The PDK used here is IHP SG13G2 with a modified .lib file: the timing, capacitance and power values were changed, while the .lef, .gds and wire RC files are unchanged. All results below are for the modified .lib, and differ from what the original PDK gives.

===== src/rtl/fitbit_display_scheduler.sv =====
// fitbit_display_scheduler: rotates four step metrics onto a scanned 4-digit BCD display
module fitbit_display_scheduler #(
  parameter int MODE_SECS = 3,
  parameter int VAL_W = 14
) (
  input  logic             clk,
  input  logic             rst,
  input  logic             tick_1hz,
  input  logic             tick_scan,
  input  logic             hold,
  input  logic [VAL_W-1:0] metric0,
  input  logic [VAL_W-1:0] metric1,
  input  logic [VAL_W-1:0] metric2,
  input  logic [VAL_W-1:0] metric3,
  output logic [1:0]       mode,
  output logic             busy,
  output logic [3:0]       an,
  output logic [3:0]       bcd_digit,
  output logic             dp
);
  localparam int SW = MODE_SECS > 1 ? $clog2(MODE_SECS) : 1;
  localparam int CW = $clog2(VAL_W + 1);
  typedef enum logic [1:0] {IDLE, CAPTURE, CONVERT, COMMIT} state_t;
  state_t           state;
  logic [SW-1:0]    sec_cnt;
  logic             start, pending, scan_en, adv, trig, blank;
  logic [1:0]       idx;
  logic [CW-1:0]    cnt;
  logic [VAL_W-1:0] sh, raw;
  logic [15:0]      acc, adj, disp;
  assign adv  = tick_1hz & ~hold & (sec_cnt == SW'(MODE_SECS - 1));
  assign trig = start | tick_1hz;
  assign busy = state != IDLE;
  assign raw  = mode == 2'd0 ? metric0 : mode == 2'd1 ? metric1 : mode == 2'd2 ? metric2 : metric3;
  // a digit is blank when it and every digit above it are zero; digit 0 always shows
  assign blank     = idx != 2'd0 && (disp >> {idx, 2'b00}) == 16'd0;
  assign an        = scan_en && !blank ? ~(4'b0001 << idx) : 4'b1111;
  assign bcd_digit = scan_en && !blank ? disp[{idx, 2'b00} +: 4] : 4'hF;
  assign dp        = !(scan_en && !blank && idx == 2'd1 && mode == 2'd1);
  // shift-add-3 correction applied to every BCD nibble before each shift
  always_comb begin
    adj = acc;
    for (int k = 0; k < 4; k++) adj[4*k +: 4] = acc[4*k +: 4] >= 4'd5 ? acc[4*k +: 4] + 4'd3 : acc[4*k +: 4];
  end
  // metric rotation; start requests one conversion right after reset releases
  always_ff @(posedge clk) begin
    if (rst) begin
      mode    <= 2'd0;
      sec_cnt <= '0;
      start   <= 1'b1;
    end else begin
      start <= 1'b0;
      if (tick_1hz && !hold) begin
        sec_cnt <= adv ? '0 : sec_cnt + 1'b1;
        mode    <= mode + 2'(adv);
      end
    end
  end
  // conversion FSM; triggers arriving while busy coalesce into one pending request
  always_ff @(posedge clk) begin
    if (rst) begin
      state   <= IDLE;
      pending <= 1'b0;
      cnt     <= '0;
      sh      <= '0;
      acc     <= '0;
      disp    <= '0;
    end else begin
      if (trig) pending <= 1'b1;
      case (state)
        IDLE: if (trig || pending) begin
          state   <= CAPTURE;
          pending <= 1'b0;
        end
        CAPTURE: begin
          sh    <= raw > VAL_W'(9999) ? VAL_W'(9999) : raw;
          acc   <= '0;
          cnt   <= '0;
          state <= CONVERT;
        end
        CONVERT: begin
          acc   <= {adj[14:0], sh[VAL_W-1]};
          sh    <= sh << 1;
          cnt   <= cnt + 1'b1;
          state <= cnt == CW'(VAL_W - 1) ? COMMIT : CONVERT;
        end
        COMMIT: begin
          disp  <= acc;
          state <= IDLE;
        end
        default: state <= IDLE;
      endcase
    end
  end
  // digit scan; the first tick after reset only enables the anodes on digit 0
  always_ff @(posedge clk) begin
    if (rst) begin
      idx     <= 2'd0;
      scan_en <= 1'b0;
    end else if (tick_scan) begin
      scan_en <= 1'b1;
      idx     <= idx + 2'(scan_en);
    end
  end
endmodule


===== config.mk =====
export PLATFORM = ihp-sg13g2
export DESIGN_NAME = fitbit_display_scheduler
export DESIGN_NICKNAME = d
export VERILOG_FILES = /design/src/rtl/fitbit_display_scheduler.sv
export SDC_FILE = /design/constraint.sdc
export NUM_CORES = 1
export LEC_CHECK = 0
export ABC_AREA = 1
export BUFFER_PORTS_ARGS = -buffer_cell sg13g2_buf_2
export CORE_AREA = 20 20 142 145
export CTS_CLUSTER_DIAMETER = 40
export DETAILED_ROUTE_END_ITERATION = 10
export DIE_AREA = 0 0 162 165
export GPL_ROUTABILITY_DRIVEN = 0
export LIB_FILES = /design/modified/sg13g2_stdcell_typ_1p20V_25C.lib
export PLACE_DENSITY = 0.76
export SETUP_SLACK_MARGIN = 0.2
export SYNTH_ARGS = -nofsm -noshare
export SYNTH_HDL_FRONTEND = slang
export SYNTH_SLANG_ARGS = --single-unit

===== constraint.sdc =====
create_clock -name clk -period 1.5 [get_ports clk]
set_clock_uncertainty 0.2 [all_clocks]
set_input_delay 0.3 -clock clk [delete_from_list [all_inputs] [get_ports clk]]
set_output_delay 0.3 -clock clk [all_outputs]
set_load 0.02 [all_outputs]

===== ihp-sg13g2_excerpts/config.mk =====
# Excerpt of ihp-sg13g2/config.mk
# A value set with ?= is a default, which the design's own settings replace.
export DONT_USE_CELLS += \
sg13g2_lgcp_1 \
sg13g2_sighold \
sg13g2_slgcp_1 \
sg13g2_dfrbp_2
export MIN_ROUTING_LAYER    ?= Metal2
export MAX_ROUTING_LAYER    ?= Metal5

===== ihp-sg13g2_excerpts/tech.lef =====
# Excerpt of ihp-sg13g2/lef/sg13g2_tech.lef
LAYER Metal2
  TYPE ROUTING ;
  DIRECTION VERTICAL ;
  PITCH 0.48 ;
  WIDTH 0.20 ;
END Metal2
LAYER Metal3
  TYPE ROUTING ;
  DIRECTION HORIZONTAL ;
  PITCH 0.42 ;
  WIDTH 0.20 ;
END Metal3
LAYER Metal4
  TYPE ROUTING ;
  DIRECTION VERTICAL ;
  PITCH 0.48 ;
  WIDTH 0.20 ;
END Metal4
LAYER Metal5
  TYPE ROUTING ;
  DIRECTION HORIZONTAL ;
  PITCH 0.42 ;
  WIDTH 0.20 ;
END Metal5
# Excerpt of ihp-sg13g2/lef/sg13g2_stdcell.lef
SITE CoreSite
  CLASS CORE ;
  SIZE 0.48 BY 3.78 ;
END CoreSite

===== ihp-sg13g2_excerpts/setRC.tcl =====
# Excerpt of ihp-sg13g2/setRC.tcl
# kohm/um and pF/um, for estimates until the routed wires are extracted.
set_layer_rc -layer Metal2 -resistance 2.53519E-03 -capacitance 1.69121E-04
set_layer_rc -layer Metal3 -resistance 1.54329E-03 -capacitance 1.82832E-04
set_layer_rc -layer Metal4 -resistance 6.31424E-04 -capacitance 1.66454E-04
set_layer_rc -layer Metal5 -resistance 6.84051E-04 -capacitance 8.57431E-05
set_wire_rc -signal -resistance 2.07259E-03 -capacitance 1.73072E-04
set_wire_rc -clock -resistance 2.48603E-03 -capacitance 1.44812E-04

===== ihp-sg13g2_excerpts/modified/cells.lib =====
/* modified .lib (not the original values) */
/* Excerpt of the modified library that the flow read. Cells: for some kinds of gate, the type with
   the most total area after synthesis (run 1). Some cells of the worst setup path after synthesis
   (run 1) are included. Delay tables are given for some arcs of that path, cut to the rows and
   columns near its slews and loads. The other tables are samples, cut to their first index points.
   Everything else is left out. */
/* /design/modified/sg13g2_stdcell_typ_1p20V_25C.lib (modified) */
library (sg13g2_stdcell_typ_1p20V_25C) {
  delay_model : table_lookup;
  capacitive_load_unit (1,pf);
  leakage_power_unit : "1pW";
  time_unit : "1ns";
  voltage_unit : "1V";
  nom_voltage : 1.2;
  power_lut_template (POWER_7x7ds1) {
    variable_1 : input_transition_time;
    variable_2 : total_output_net_capacitance;
  }
  lu_table_template (TIMING_DELAY_7x7ds1) {
    variable_1 : input_net_transition;
    variable_2 : total_output_net_capacitance;
  }
  power_lut_template (passive_POWER_7x1ds1) {
    variable_1 : input_transition_time;
  }
  cell (sg13g2_a21o_1) {
    area : 12.7008;
    cell_leakage_power : 125.054;
    pin (X) {
      direction : "output";
      function : "((A1*A2)+B1)";
      timing () {
        related_pin : "A1";
        timing_sense : positive_unate;
        timing_type : combinational;
        cell_rise (TIMING_DELAY_7x7ds1) {
          index_1 ("0.0186, 0.0966");
          index_2 ("0.001, 0.0234");
          values ( \
            "0.122768, 0.230219", \
            "0.177297, 0.284938" \
          );
        }
      }
    }
    pin (A1) {
      direction : "input";
      capacitance : 0.00342415;
      rise_capacitance : 0.00341457;
      fall_capacitance : 0.00343374;
    }
    pin (A2) {
      direction : "input";
      capacitance : 0.00353725;
      rise_capacitance : 0.00359275;
      fall_capacitance : 0.00348173;
    }
    pin (B1) {
      direction : "input";
      capacitance : 0.00331585;
      rise_capacitance : 0.00339691;
      fall_capacitance : 0.00323481;
    }
  }
  cell (sg13g2_buf_4) {
    area : 14.5152;
    cell_leakage_power : 283.377;
    pin (X) {
      direction : "output";
      function : "A";
    }
    pin (A) {
      direction : "input";
      capacitance : 0.00544216;
      rise_capacitance : 0.00567302;
      fall_capacitance : 0.00521131;
    }
  }
  cell (sg13g2_buf_8) {
    area : 23.5872;
    pin (X) {
      direction : "output";
      function : "A";
      timing () {
        related_pin : "A";
        timing_sense : positive_unate;
        timing_type : combinational;
        cell_fall (TIMING_DELAY_7x7ds1) {
          index_1 ("0.0186, 0.0966");
          index_2 ("0.001, 0.1872");
          values ( \
            "0.0718665, 0.146586", \
            "0.114226, 0.190324" \
          );
        }
      }
    }
    pin (A) {
      direction : "input";
      capacitance : 0.0125917;
      rise_capacitance : 0.012802;
      fall_capacitance : 0.0123814;
    }
  }
  cell (sg13g2_dfrbpq_1) {
    area : 48.9888;
    cell_leakage_power : 490.095;
    pin (Q) {
      direction : "output";
      function : "IQ";
      timing () {
        related_pin : "CLK";
        timing_sense : non_unate;
        timing_type : rising_edge;
        cell_rise (TIMING_DELAY_7x7ds1) {
          index_1 ("0.0186, 0.0966");
          index_2 ("0.0234, 0.039, 0.0648");
          values ( \
            "0.237065, 0.283413, 0.360314", \
            "0.277881, 0.324353, 0.400871" \
          );
        }
      }
    }
    pin (CLK) {
      direction : "input";
      capacitance : 0.00382216;
      rise_capacitance : 0.0040977;
      fall_capacitance : 0.00350069;
      internal_power () {
        rise_power (passive_POWER_7x1ds1) {
          index_1 ("0.0186, 0.0966, 0.174");
          values ( \
            "0.0177853, 0.0171634, 0.0172059" \
          );
        }
      }
    }
    pin (D) {
      direction : "input";
      capacitance : 0.00195908;
      rise_capacitance : 0.00194515;
      fall_capacitance : 0.00197301;
    }
    pin (RESET_B) {
      direction : "input";
      capacitance : 0.00701959;
      rise_capacitance : 0.00703329;
      fall_capacitance : 0.00700816;
    }
    ff (IQ,IQN) {
      clear : "RESET_B'";
      clocked_on : "CLK";
      next_state : "D";
    }
  }
  cell (sg13g2_inv_1) {
    area : 5.4432;
    cell_leakage_power : 52.9227;
    pin (Y) {
      direction : "output";
      function : "!(A)";
      internal_power () {
        related_pin : "A";
        rise_power (POWER_7x7ds1) {
          index_1 ("0.0186, 0.0966, 0.174");
          index_2 ("0.001, 0.0234");
          values ( \
            "0.00247494, 0.00318262", \
            "0.00247421, 0.00278869", \
            "0.00277328, 0.00269789" \
          );
        }
      }
    }
    pin (A) {
      direction : "input";
      capacitance : 0.00295347;
      rise_capacitance : 0.00300678;
      fall_capacitance : 0.00290018;
    }
  }
  cell (sg13g2_inv_4) {
    area : 10.8864;
    pin (Y) {
      direction : "output";
      function : "!(A)";
      timing () {
        related_pin : "A";
        timing_sense : negative_unate;
        timing_type : combinational;
        cell_fall (TIMING_DELAY_7x7ds1) {
          index_1 ("0.0186, 0.0966");
          index_2 ("0.001, 0.0936");
          values ( \
            "0.0154514, 0.0685086", \
            "0.0303813, 0.111793" \
          );
        }
      }
    }
    pin (A) {
      direction : "input";
      capacitance : 0.0115577;
      rise_capacitance : 0.011765;
      fall_capacitance : 0.0113504;
    }
  }
  cell (sg13g2_nand2_1) {
    area : 7.2576;
    cell_leakage_power : 65.8089;
    pin (Y) {
      direction : "output";
      function : "!(A*B)";
      internal_power () {
        related_pin : "B";
        rise_power (POWER_7x7ds1) {
          index_1 ("0.0186, 0.0966");
          index_2 ("0.001, 0.0234, 0.039");
          values ( \
            "0.00274295, 0.00295042, 0.00291571", \
            "0.00252844, 0.002759, 0.00276631" \
          );
        }
      }
    }
    pin (A) {
      direction : "input";
      capacitance : 0.00300137;
      rise_capacitance : 0.00304475;
      fall_capacitance : 0.00295799;
    }
    pin (B) {
      direction : "input";
      capacitance : 0.00309724;
      rise_capacitance : 0.00321987;
      fall_capacitance : 0.00297461;
    }
  }
  cell (sg13g2_nand3_1) {
    area : 9.072;
    pin (Y) {
      direction : "output";
      function : "!(A*B*C)";
      timing () {
        related_pin : "A";
        timing_sense : negative_unate;
        timing_type : combinational;
        cell_fall (TIMING_DELAY_7x7ds1) {
          index_1 ("0.0186, 0.0966");
          index_2 ("0.001, 0.0234");
          values ( \
            "0.0434903, 0.178441", \
            "0.0687264, 0.21491" \
          );
        }
      }
    }
    pin (A) {
      direction : "input";
      capacitance : 0.00299496;
      rise_capacitance : 0.00303237;
      fall_capacitance : 0.00295755;
    }
    pin (B) {
      direction : "input";
      capacitance : 0.00312987;
      rise_capacitance : 0.00323951;
      fall_capacitance : 0.00302023;
    }
    pin (C) {
      direction : "input";
      capacitance : 0.00309834;
      rise_capacitance : 0.00322426;
      fall_capacitance : 0.00297241;
    }
  }
  cell (sg13g2_nor2_2) {
    area : 10.8864;
    cell_leakage_power : 134.347;
    pin (Y) {
      direction : "output";
      function : "!(A+B)";
      timing () {
        related_pin : "A";
        timing_sense : negative_unate;
        timing_type : combinational;
        cell_rise (TIMING_DELAY_7x7ds1) {
          index_1 ("0.0186, 0.0966, 0.174");
          index_2 ("0.001, 0.0234, 0.039");
          values ( \
            "0.058698, 0.158242, 0.225824", \
            "0.0934649, 0.203978, 0.272746", \
            "0.11114, 0.239488, 0.312267" \
          );
        }
      }
    }
    pin (A) {
      direction : "input";
      capacitance : 0.00800858;
      rise_capacitance : 0.00794549;
      fall_capacitance : 0.00807168;
    }
    pin (B) {
      direction : "input";
      capacitance : 0.00773396;
      rise_capacitance : 0.00793655;
      fall_capacitance : 0.00753136;
    }
  }
  cell (sg13g2_o21ai_1) {
    area : 9.072;
    cell_leakage_power : 77.2504;
    pin (Y) {
      direction : "output";
      function : "!((A1+A2)*B1)";
      timing () {
        related_pin : "A1";
        timing_sense : negative_unate;
        timing_type : combinational;
        cell_rise (TIMING_DELAY_7x7ds1) {
          index_1 ("0.0186, 0.0966, 0.174");
          index_2 ("0.001, 0.0234, 0.039");
          values ( \
            "0.0768677, 0.257171, 0.380632", \
            "0.109651, 0.294437, 0.418223", \
            "0.130967, 0.32633, 0.450569" \
          );
        }
      }
    }
    pin (A1) {
      direction : "input";
      capacitance : 0.0034727;
      rise_capacitance : 0.00356811;
      fall_capacitance : 0.00337729;
    }
    pin (A2) {
      direction : "input";
      capacitance : 0.00344082;
      rise_capacitance : 0.00363337;
      fall_capacitance : 0.00324827;
    }
    pin (B1) {
      direction : "input";
      capacitance : 0.00330592;
      rise_capacitance : 0.00339861;
      fall_capacitance : 0.00321323;
    }
  }
  cell (sg13g2_or2_1) {
    area : 9.072;
    cell_leakage_power : 66.6391;
    pin (X) {
      direction : "output";
      function : "(A+B)";
      timing () {
        related_pin : "A";
        timing_sense : positive_unate;
        timing_type : combinational;
        cell_rise (TIMING_DELAY_7x7ds1) {
          index_1 ("0.0186, 0.0966, 0.174");
          index_2 ("0.001, 0.0234");
          values ( \
            "0.104278, 0.226331", \
            "0.173031, 0.296052", \
            "0.217369, 0.341998" \
          );
        }
      }
    }
    pin (A) {
      direction : "input";
      capacitance : 0.00298719;
      rise_capacitance : 0.00297575;
      fall_capacitance : 0.00299861;
    }
    pin (B) {
      direction : "input";
      capacitance : 0.00277952;
      rise_capacitance : 0.00284224;
      fall_capacitance : 0.00271678;
    }
  }
  cell (sg13g2_tiehi) {
    area : 7.2576;
    cell_leakage_power : 62.7114;
    pin (L_HI) {
      direction : "output";
      function : "1";
    }
  }
}

# results with the modified .lib
; After elaboration in Yosys (flattened, before gate mapping)
; Index checks and enable logic that the tools add are counted.
[word_totals]
regBits = 61
inputBits = 61
out_inout_bits = 12
elab_cells = 77
[op_classes]
n_addsub = 8
order_cmp = 5
n_eq_ne = 9
shift = 3
n_mux = 21
n_bitwise = 5
n_reduce_logical = 15
[op_table]
columns = op, count
row1 = 14-bit 2-to-1 mux, 4
row2 = 16-bit one-hot mux with 2 select lines, 1
row3 = 14-bit one-hot mux with 2 select lines, 1
row4 = 4-bit 2-to-1 mux, 5
row5 = "4-bit by 3-bit >= comparator with 1-bit output, second input constant", 4
row6 = 16-bit zero test, 1
row7 = 16-bit by 5-bit variable part select with 4-bit output, 1
row8 = 16-bit by 4-bit right shift with 16-bit output, 1
row9 = "14-bit greater-than comparator, second input constant", 1
row10 = "4-bit by 2-bit adder with 4-bit output, second input constant", 3
row11 = "2-bit equality test, second input constant", 4
row12 = 2-bit one-hot mux with 4 select lines, 1
row13 = 4-bit one-hot mux with 2 select lines, 1
row14 = "2-bit by 1-bit equality test with 1-bit output, second input constant", 3
row15 = 2-bit nonzero test, 3
row16 = 1-bit logical AND, 5
row17 = 1-bit 2-to-1 mux, 5
row18 = 2-bit by 1-bit adder with 2-bit output, 2
row19 = "4-bit by 1-bit adder with 4-bit output, second input constant", 1
row20 = "4-bit equality test, second input constant", 1
row21 = 2-bit zero test, 2
row22 = 2-bit 2-to-1 mux, 2
row23 = 4-bit NOT, 1
row24 = "1-bit by 2-bit << shifter with 4-bit output, first input constant", 1
row25 = other kinds (9), 12

; Depth between registers and ports, before layout
; Gate-level depths: netlist (run 1).
[logic_depth]
depth_word = 8
mapped_depth = 19
ltp_nobuf = 18

; Worst setup path before layout (run 1)
; No wires, ideal clock.
[synth_timing]
kind = register -> register
from = register mode[0]
to = register sh[12]
setup_ps = 122
t_arrival_ps = 1358
t_required_ps = 1178
slack_ps = -180
path_stages_with_launch = 17
n_path_buf = 3
synth_period_minus_slack_ps = 1680
cell_sequence = dfrbpq_1 -> inv_8 -> buf_16 -> nand2_2 -> inv_4 -> buf_8 -> nand2_2 -> nand4_1 -> nand2b_1 -> inv_1 -> nand2_2 -> nand2_2 -> buf_8 -> nand3_1 -> nand2b_2 -> nand2_2 -> inv_2
[synth_via]
elab_chain_cells = 7
elab_cells_between_ends = 9
classes_between = order compare: 1 / eq/ne: 2 / mux: 5 / reduce/logical: 1
[synth_rtl]
columns = item, line
row1 = from (decl), 15  ; output logic [1:0] mode,
row2 = from (signal assigned), 55  ; mode <= mode + 2'(adv);
row3 = 2-bit equality test, 34  ; assign raw = mode == 2'd0 ? metric0 : mode == 2'd1 ? metric1 : mode == 2'd2 ? metric2 : metric3;
row4 = 14-bit 2-to-1 mux (2 in a row), 34
row5 = 14-bit 2-to-1 mux (*), 34
row6 = 14-bit greater-than comparator, 76  ; sh <= raw > VAL_W'(9999) ? VAL_W'(9999) : raw;
row7 = 14-bit 2-to-1 mux (*), 76
row8 = 14-bit one-hot mux with 2 select lines (*), 70  ; case (state)
row9 = to (signal assigned), 76
row10 = to (signal assigned), 83  ; sh <= sh << 1;
row11 = to (decl), 29  ; logic [VAL_W-1:0] sh, raw;
; Mark *: on every way between the ends. The rest lies on a longest branch, timed or not.
; A chain may end at the register's enable or synchronous reset.

; Worst setup path after layout (run 1)
[layout_timing]
from = register idx[0]
to = output port bcd_digit[3]
[layout_via]
elab_chain_cells = 6
elab_cells_between_ends = 8
classes_between = shift: 2 / mux: 1 / reduce/logical: 5
[layout_rtl]
columns = item, line
row1 = from (decl), 27  ; logic [1:0] idx;
row2 = from (signal assigned), 102  ; idx <= idx + 2'(scan_en);
row3 = 16-bit by 4-bit right shift with 16-bit output, 36  ; assign blank = idx != 2'd0 && (disp >> {idx, 2'b00}) == 16'd0;
row4 = 16-bit zero test, 36
row5 = 1-bit logical AND, 36
row6 = 1-bit zero test, 38  ; assign bcd_digit = scan_en && !blank ? disp[{idx, 2'b00} +: 4] : 4'hF;
row7 = 1-bit logical AND, 38
row8 = 4-bit 2-to-1 mux (*), 38
row9 = to (decl), 18  ; output logic [3:0] bcd_digit,
; Marks and branches as above.

; Cells and area after synthesis (run 1), for the excerpt's cell types
[synth_cells_by_type]
columns = cell_type, count, area_um2
row1 = dfrbpq_1, 61, 2988.3
row2 = nand2_1, 173, 1255.6
row3 = inv_1, 147, 800.2
row4 = nand3_1, 80, 725.8
row5 = o21ai_1, 58, 526.2
row6 = a21o_1, 20, 254.0
row7 = buf_4, 6, 87.1
row8 = buf_8, 3, 70.8
row9 = inv_4, 4, 43.5
row10 = or2_1, 2, 18.1
row11 = nor2_2, 1, 10.9
row12 = tiehi, 1, 7.3
row13 = types not in the excerpt (11), 90, 959.8
row14 = all cells, 646, 7747.5

; Worst setup path after synthesis (run 1), arc by arc
; No wires, ideal clock.
[synth_path_start]
kind = register -> register
launch_clk_at_ns = 0.0000
[synth_arcs]
columns = cell_type, arc, edges, input_slew_ns, fanout, output_load_pF, arc_delay_ns
row1 = dfrbpq_1, CLK->Q, rise->rise, 0.0000, 5, 0.0586, 0.3322
row2 = inv_8, A->Y, rise->fall, 0.2614, 2, 0.0304, 0.0623
row3 = buf_16, A->X, fall->fall, 0.0486, 10, 0.0329, 0.0947
row4 = nand2_2, B->Y, fall->rise, 0.0264, 7, 0.0324, 0.0726
row5 = inv_4, A->Y, rise->fall, 0.0784, 2, 0.0154, 0.0385
row6 = buf_8, A->X, fall->fall, 0.0265, 10, 0.0409, 0.0922
row7 = nand2_2, A->Y, fall->rise, 0.0353, 1, 0.0032, 0.0276
row8 = nand4_1, B->Y, rise->fall, 0.0199, 2, 0.0053, 0.1046
row9 = nand2b_1, A_N->Y, fall->fall, 0.0955, 1, 0.0029, 0.1016
row10 = inv_1, A->Y, fall->rise, 0.0344, 1, 0.0062, 0.0384
row11 = nand2_2, B->Y, rise->fall, 0.0343, 1, 0.0057, 0.0484
row12 = nand2_2, A->Y, fall->rise, 0.0310, 3, 0.0189, 0.0503
row13 = buf_8, A->X, rise->rise, 0.0584, 10, 0.0476, 0.1067
row14 = nand3_1, A->Y, rise->fall, 0.0439, 1, 0.0057, 0.0810
row15 = nand2b_2, B->Y, fall->rise, 0.0781, 1, 0.0059, 0.0430
row16 = nand2_2, A->Y, rise->fall, 0.0335, 1, 0.0057, 0.0422
row17 = inv_2, A->Y, fall->rise, 0.0356, 1, 0.0020, 0.0217
[synth_capture]
t_arrival_ns = 1.3578
t_required_ns = 1.1782
slack_ns = -0.1796

# results with the modified .lib
==> results_dict.tcl, run 1 <==
set metrics [dict create \
    ys_types 23 \
    setup_viol 24 \
    synth-seq-cells 61 \
    wl_per_cell_um 19.00 \
    drtIter0Drc 273 \
    fp.dieW_um 162 \
    regToRegEndpoint "sh[7]" \
    antenna_found_initial 0 \
    boundaryPins 73 \
    rsz0062_at_grt "yes" \
    power_leakage_nw 322.0 \
    final_cell_mix "132 x inv_1, 126 x nand2_1, 93 x buf_1" \
    relSlewSlack_pct 88.30 \
    cpMaxStageDelayCell "dfrbpq_2" \
    worstReg2RegStart "mode[0]" \
    cp_cell_sequence "inv_8, nand2_2, inv_4, nand2_2, nand3_1, inv_2, nand4_1, inv_1, nand3_1, nand3b_1, nand3_1, buf_2" \
    drt_wl_total_um 17340 \
    cts_sinks 61 \
    grt_usage_pct 8.956 \
    slew_viol_final 0 \
    cp_slowest_stage_delay_ps 280 \
    drv_cap 0 \
    drc 0 \
    dpl.hpwl_um 12870 \
    area_growth_pct 36.53 \
    initial_core_util_pct 52.74 \
    final_common_cell "inv_1" \
    syn_inst 646 \
    worst_setup_path_start_kind "register" \
    diodes 0 \
    crit_fanout 6 \
    final-hold-violation-count 0 \
    path_clk_slew_ps 40 \
    grt_start_max_net_pins 17 \
    rows 32 \
    path_class "register to output port" \
    die-height_um 165 \
    drv_fanout 1 \
    crit_start "idx[0]" \
    cts_root_buffer "buf_4" \
    die_area_um2 26730 \
    grt_first_pass_wirelength_um 27480 \
    post-route-min-period_ps 2196 \
    setup_ws_ps -695.6 \
    drive_above_1_share_pct 28.04 \
    hold_class "input port to register" \
    final_cell_area_um2 10580 \
    critical_path_depth 12 \
    critPathCaptureType "output port" \
    max_clock_freq_mhz 455.5 \
    crit_end "bcd_digit[3]" \
    place_ws_ps -212.9 \
    regToRegSetupSlack_ps -220 \
    post-route-period-util_pct 146.4 \
    firstDrtPassIters 4 \
    dpl_cell_area_um2 9373 \
    power.density_nw_per_um2 616.0 \
    ant_nets 0 \
    path_delay_family "simple AND/OR/NAND/NOR gates" \
    syn_area_per_cell_um2 11.99 \
    syn_area_um2 7747 \
    clk_latency_ps 460 \
    port_buffers 72 \
    critPathBufInv 5 \
    arrival_ps 1700 \
    reg2reg_depth 17 \
    total_power_mw 6.516 \
    first_global_vias 4625 \
    vdd_drop_max_mv 10.73 \
    layout.nets 962 \
    ctsLongestPathBuffers 2 \
    violations "fanout limit, setup timing" \
    core-area_um2 14690 \
    cts_tree "done" \
    taps 0 \
    tightest_slew_ps 293.4 \
    ys_seq_area_share_pct 38.57 \
    avgViaCountPerCell 5.200 \
    vias 4748 \
    yosysWarnings 1 \
    whs_ps 82.64 \
    nFillCells 710 \
    htree_levels 4 \
    status "finished with violations" \
    critPathMostFrequentCell "nand3_1" \
    worstPathRequired_ps 1000 \
    numCtsBuffers 17 \
    overflow 0 \
]
-- flip-flops by register name, indices dropped and copies added (netlist names) --
register  count
pending       1
scan_en       1
mode          2
start         1
state         2
cnt           4
disp         16
sh           14
sec_cnt       2
acc          16
idx           2
-- synth_stat cells --
| library cell | number | area share, % |
|---|---|---|
| nand2_1 | 173 | 16 |
| inv_1 | 147 | 10 |
| nand3_1 | 80 | 9.4 |
| dfrbpq_1 | 61 | 39 |
| o21ai_1 | 58 | 6.8 |
| nand2_2 | 34 | 4.8 |
| a21o_1 | 20 | 3.3 |
| nand2b_1 | 15 | 1.8 |
| buf_1 | 11 | 1.0 |
| nand2b_2 | 8 | 1.5 |
| nand4_1 | 8 | 1.1 |
| inv_2 | 7 | 0.66 |
| buf_4 | 6 | 1.1 |
| inv_4 | 4 | 0.56 |
| buf_8 | 3 | 0.91 |
| buf_2 | 2 | 0.23 |
| nand3b_1 | 2 | 0.33 |
| or2_1 | 2 | 0.23 |
| buf_16 | 1 | 0.59 |
| inv_8 | 1 | 0.23 |
| nor2_2 | 1 | 0.14 |
| or3_1 | 1 | 0.16 |
| tiehi | 1 | 0.094 |
-- report_power, final --
group          internal, mW  switching, mW
sequential             3.76         0.0432
combinational         0.473          0.462
clock                  1.14          0.641
total                  5.37           1.15
-- cell type report --
type,instances,area [um^2],share of cell area [%]
tie cells,61,442.7,4.185
repair buffers,199,1960,18.52
clock buffers,20,419.1,3.962
flip-flops and latches,61,2999,28.35
clock inverters,11,59.88,0.5660
inverters,159,988.8,9.348
multi-input cells,402,3709,35.06
-- worst min path at each step --
stage | startpoint | to | slack, ps | cells after the start
5_1_grt | metric0[0] | sh[0] | 70 | 7
6_report | metric0[2] | sh[2] | 80 | 9
4_1_cts | metric0[0] | sh[0] | 70 | 7
2_1_floorplan | rst | start | 130 | 0
3_5_place_dp | sh[10] | sh[10] | 160 | 4
3_3_place_gp | sh[1] | sh[1] | 160 | 4
-- through the flow --
stage,instances,utilization (%),setup TNS [ps]
6_report,913,72.01,-8173
5_1_grt,913,72.01,-11690
4_1_cts,900,70.86,-8012
3_5_place_dp,845,63.81,-2760
3_3_place_gp,845,63.81,-1938
2_1_floorplan,706,-,-806.5
-- repair_timing --
action	in CTS	in global routing
setup buffers	20	13
endpoints found under the hold margin	7	0
setup endpoints to repair	47	63
pin swaps	25	22
hold buffers	4	0
resized for setup	69	24
-- worst reg2reg max path, stage delays in order, from the launching register on --
cell	delay (ps)
dfrbpq_2	240
buf_8	110
inv_8	30
nand2_2	120
nand2_2	80
inv_4	50
nand2_2	30
nand4_1	110
nand2_2	60
nand2b_1	80
inv_2	40
nand2_2	50
nand2_2	80
buf_8	110
nand3_1	90
nand2_1	70
nand2b_2	50
inv_2	20
-- cells by family after synthesis --
| logic type | after synthesis | share of synthesized area, % |
|---|---|---|
| buffers and inverters | 182 | 15.67 |
| AOI/OAI and AO/OA | 78 | 10.07 |
| and+or+nand+nor | 324 | 35.60 |
| DFF | 61 | 38.57 |
| other | 1 | 0.09368 |
-- metal layers --
layer	vias up	wire, um	GRT usage, %
Metal1	2477	-	-
Metal3	175	6633	12.09
Metal5	-	30	0
Metal4	2	984	0.2799
Metal2	2094	9695	25.26
Power figures use the tool's default switching activity.
==> run 2: changes to the inputs <==
- CAP_MARGIN: unset -> 10
- CORE_AREA: 20 20 142 145 -> 20 20 172 175
- DIE_AREA: 0 0 162 165 -> 0 0 192 195
- PLACE_DENSITY: 0.76 -> 0.52
- REMOVE_ABC_BUFFERS: unset -> 1
# results with the modified .lib
==> run 2 against run 1 <==
- critical path type unchanged
- global-route usage fell by 2.7 points
- the flow still finishes with violations (fanout limit, setup timing)
- worst setup slack improved by 75 ps
- power rose by 19%
- via count fell by 7.0%
- sequential power barely moved
- clock power rose by 65%
==> results_dict.tcl, run 2 (synthesis results as in run 1) <==
set metrics [dict create \
    final_cell_mix "135 x nand2_1, 119 x inv_1, 113 x buf_1" \
    crit_start "idx[0]" \
    overflow 0 \
    post-route-min-period_ps 2120 \
    arrival_ps 1620 \
    dpl_cell_area_um2 9380 \
    setup_viol 23 \
    drtIter0Drc 174 \
    clk_latency_ps 410 \
    final_common_cell "nand2_1" \
    relSlewSlack_pct 89.31 \
    layout.nets 1000 \
    grt_usage_pct 6.220 \
    combPwrFrac_pct 12.9 \
    seq_power_share_pct 49.2 \
    vias 4416 \
    tightest_slew_ps 268.1 \
    status "finished with violations" \
    switchingPower_mw 1.300 \
    setup_ws_ps -620.4 \
    wl_metal3_um 6030 \
    die_area_um2 37440 \
    power.density_nw_per_um2 677.5 \
    crit_end "bcd_digit[3]" \
    boundaryPins 73 \
    grt_start_max_net_pins 17 \
    largestRegisters "acc x16, disp x16, sh x14" \
    regToRegEndpoint "sh[1]" \
    cts_sinks 61 \
    register_area_um2 3003 \
    hold_class "input port to register" \
    ant_nets 0 \
    cts_tree "done" \
    taps 0 \
    slew_viol_final 0 \
    final_cell_area_um2 11430 \
    drive_above_1_share_pct 28.62 \
    fin_tns_setup_ps -7808 \
    intPower_mw 6.440 \
    firstDrtPassIters 6 \
    fp.dieW_um 192 \
    drv_cap 0 \
    multi_input_area_um2 3676 \
    drt_wl_total_um 17020 \
    htree_levels 4 \
    cts_root_buffer "buf_8" \
    rsz0062_at_grt "yes" \
    core-area_um2 22930 \
    reg2reg_depth 17 \
    p_clk_share_pct 37.9 \
    die-height_um 195 \
    ctsLongestPathBuffers 2 \
    first_global_vias 4454 \
    worstPathRequired_ps 1000 \
    regToRegSetupSlack_ps -290 \
    worst_setup_path_start_kind "register" \
    diodes 0 \
    initial_core_util_pct 33.78 \
    crit_fanout 5 \
    drc 0 \
    final-hold-violation-count 0 \
    post-route-period-util_pct 141.4 \
    nFillCells 1402 \
    violations "fanout limit, setup timing" \
    path_clk_slew_ps 40 \
    vdd_drop_max_mv 13.69 \
    avgViaCountPerCell 4.698 \
    worstReg2RegStart "mode[0]" \
    max_clock_freq_mhz 471.6 \
    path_class "register to output port" \
    wl_metal4_um 556 \
    grt_first_pass_wirelength_um 27150 \
    dp_cells 851 \
    power_leakage_nw 818.2 \
    final_cells 940 \
    total_power_mw 7.741 \
    drv_fanout 1 \
    port_buffers 72 \
    area_growth_pct 47.47 \
    numCtsBuffers 17 \
    antenna_found_initial 0 \
    dpl.hpwl_um 13080 \
    rows 40 \
    wl_per_cell_um 18.10 \
    drt-metal2-wl_um 10430 \
    swShare_pct 16.79 \
    place_ws_ps -297.3 \
    critPathCaptureType "output port" \
]
-- run 2: cell count changes in the layout (fill, tap and decap cells not counted), moves of 3 or more --
cell | previous run | this run
buf_1 | 93 | 113
nand2_2 | 81 | 72
inv_2 | 27 | 30
nand2_1 | 126 | 135
buf_16 | 0 | 20
inv_1 | 132 | 119
buf_8 | 34 | 27
buf_2 | 81 | 84
-- run 2: routing by layer --
metal | share of wire, % | vias to the layer above | track usage, %
Metal1 | - | 2531 | -
Metal2 | 61 | 1806 | 17.40
Metal3 | 35 | 79 | 8.435
Metal4 | 3.3 | 0 | 0
Metal5 | 0 | - | 0
-- run 2: power by group through the flow --
stage,clock network (mW),registers (mW),logic (mW)
2_1_floorplan,0,3.83,0.485
3_3_place_gp,0,3.84,0.787
3_5_place_dp,0,3.84,0.793
4_1_cts,2.98,3.81,0.901
5_1_grt,3.07,3.81,1.09
6_report,2.93,3.81,0.999
-- run 2: repair_timing --
item | CTS | global route
resized for setup | 65 | 64
hold buffers | 4 | 0
pin swaps | 21 | 32
endpoints found under the hold margin | 5 | 0
setup endpoints to repair | 44 | 51
setup buffers | 43 | 22
-- run 2: how the worst min path moves through the flow --
stage          start  endpoint  slack [ps]  cells past startpoint
2_1_floorplan    rst     start         130                      0
3_3_place_gp   sh[8]     sh[8]         160                      4
3_5_place_dp   sh[8]     sh[8]         160                      4
4_1_cts          rst    cnt[3]          10                      4
5_1_grt          rst    cnt[3]          40                      4
6_report         rst    cnt[3]          30                      4
-- run 2: cell type report --
class	count	share of cell area, %
clock buffers	20	6.797
inverters	159	8.591
flip-flops and latches	61	26.28
repair buffers	237	22.28
multi-input cells	402	32.17
tie cells	61	3.875
-- run 2: worst max-delay path, cell delays in order, from the launching register on --
cell and delay [ps]:
dfrbpq_2 240, inv_4 50, nand2_2 40, buf_1 80, buf_1 80, buf_1 80, buf_1 80, buf_1 90
buf_1 90, nand3b_1 150, nand3_1 90, buf_2 130
-- run 2: through the flow --
stage / utilization (%) / hold WS (ps)
6_report: 49.82 / 26.38
5_1_grt: 49.82 / 43.30
4_1_cts: 47.89 / 11.24
3_5_place_dp: 40.90 / 161.6
3_3_place_gp: 40.90 / 160.4
2_1_floorplan: - / 134.5
==> run 3: changes to the inputs <==
- CTS_BUF_LIST: unset -> sg13g2_buf_16
- RECOVER_POWER: unset -> 100
# results with the modified .lib
==> run 3 against run 2 <==
- non-clock buffer count down 26
- the flow still finishes with violations (fanout limit, setup timing)
- largest cell class unchanged
- worst setup slack gained 120 ps
- maximum frequency increased by 6.2%
- first-iteration DRC count increased by 12%
- via count shrank 1.9%
- cell count decreased by 2.8%
==> results_dict.tcl, run 3 (synthesis results as in run 1) <==
set metrics [dict create \
    status "finished with violations" \
    violations "fanout limit, setup timing" \
    swShare_pct 16.74 \
    rows 40 \
    crit_fanout 5 \
    drv_cap 0 \
    final-hold-violation-count 0 \
    wl_per_cell_um 18.06 \
    cts_root_buffer "buf_16" \
    drive_above_1_share_pct 25.16 \
    combPwrFrac_pct 12.4 \
    power_leakage_nw 840.8 \
    final_cell_mix "145 x nand2_1, 129 x inv_1, 105 x buf_1" \
    final_common_cell "nand2_1" \
    vdd_drop_max_mv 15.29 \
    setup_ws_ps -496.7 \
    die-height_um 195 \
    cts_tree "done" \
    antenna_found_initial 0 \
    setup_viol 23 \
    tightest_slew_ps 280.9 \
    initial_core_util_pct 33.78 \
    max_clock_freq_mhz 500.8 \
    taps 0 \
    worst_setup_path_start_kind "register" \
    fp.dieW_um 192 \
    critPathCaptureType "output port" \
    ctsLongestPathBuffers 2 \
    cp_cell_sequence "inv_4, nand2_2, buf_1, buf_1, buf_1, buf_1, buf_1, buf_1, nand3b_1, nand3_1, buf_2" \
    path_class "register to output port" \
    switchingPower_mw 1.284 \
    boundaryPins 73 \
    vias 4332 \
    ant_nets 0 \
    seq_power_share_pct 49.7 \
    die_area_um2 37440 \
    drt_wl_total_um 16510 \
    critPathMostFrequentCell "buf_1" \
    drtIter0Drc 195 \
    numCtsBuffers 17 \
    power.density_nw_per_um2 704.2 \
    rsz0062_at_grt "yes" \
    cts_sinks 61 \
    relSlewSlack_pct 88.80 \
    firstDrtPassIters 4 \
    drc 0 \
    hold_class "input port to register" \
    arrival_ps 1500 \
    port_buffers 72 \
    worstPathRequired_ps 1000 \
    grt_first_pass_wirelength_um 26580 \
    intPower_mw 6.386 \
    first_global_vias 4371 \
    dpl.hpwl_um 13080 \
    clk_latency_ps 290 \
    core-area_um2 22930 \
    total_power_mw 7.671 \
    whs_ps 61.02 \
    drv_fanout 1 \
    slew_viol_final 0 \
    post-route-period-util_pct 133.1 \
    largestRegisters "acc x16, disp x16, sh x14" \
    path_clk_slew_ps 30 \
    grt_usage_pct 6.082 \
    diodes 0 \
    cpMaxStageDelayCell "dfrbpq_2" \
    layout.nets 974 \
    htree_levels 4 \
    post-route-min-period_ps 1997 \
    avgViaCountPerCell 4.740 \
    grt_start_max_net_pins 17 \
    overflow 0 \
    area_growth_pct 40.61 \
    cp_slowest_stage_delay_ps 240 \
    place_ws_ps -297.3 \
    p_clk_share_pct 37.9 \
]
==> run 3: changes by cell type in the layout (fill, tap and decap cells not counted), moves of 5 or more <==
cell | before | now
buf_1 | 113 | 105
inv_2 | 30 | 25
buf_8 | 27 | 21
nand2_2 | 72 | 62
buf_2 | 84 | 78
nand2_1 | 135 | 145
inv_1 | 119 | 129
==> run 3: final timing paths <==
check	from	endpoint	slack [ps]	cells after the start
max reg2reg	mode[0]	sh[12]	-290	16
min	tick_scan	scan_en	60	3
min reg2reg	sh[8]	sh[8]	170	4
max	idx[0]	bcd_digit[2]	-500	11
==> run 3: power by group through the flow <==
stage	combinational (mW)	clock, mW	sequential, mW
finish	0.954	2.90	3.81
global route	1.04	3.03	3.82
CTS	0.889	2.95	3.81
detailed placement	0.793	0	3.84
global placement	0.787	0	3.84
floorplan	0.485	0	3.83
==> run 3: through the flow <==
step / instances / utilization [%] / setup TNS, ps / cell area [um^2]
CTS: 899 / 46.22 / -6357 / 10600
finish: 914 / 47.50 / -7156 / 10890
detailed placement: 851 / 40.90 / -4807 / 9380
global route: 914 / 47.50 / -11020 / 10890
floorplan: 683 / - / -3940 / 7882
global placement: 851 / 40.90 / -4292 / 9380
==> run 3: per-layer routing <==
| layer | wire length, um | track usage, % |
|---|---|---|
| Metal4 | 298 | 0 |
| Metal3 | 5974 | 8.258 |
| Metal2 | 10230 | 17.00 |
| Metal5 | 0 | 0 |
==> run 3: repair_timing <==
| item | CTS | global route |
|---|---|---|
| pin swaps | 15 | 23 |
| endpoints found under the hold margin | 1 | 0 |
| gates resized for setup | 44 | 55 |
| setup buffers | 27 | 15 |
| endpoints found under the setup margin | 44 | 49 |
| hold buffers | 1 | 0 |
==> run 3: critical path: cells and delay by family, from the launching register on <==
family	cells	cell delay [ps]
flip-flops	1	240
buffers and inverters	8	690
AND/OR/NAND/NOR	3	280
==> run 3: cell type report <==
cell class	count	area, um^2
fillers	1443	12040
multi-input cells	402	3636
flip-flops and latches	61	2997
repair buffers	211	2068
inverters	159	961.6
clock buffers	17	771.1
tie cells	61	442.7
clock inverters	3	16.33
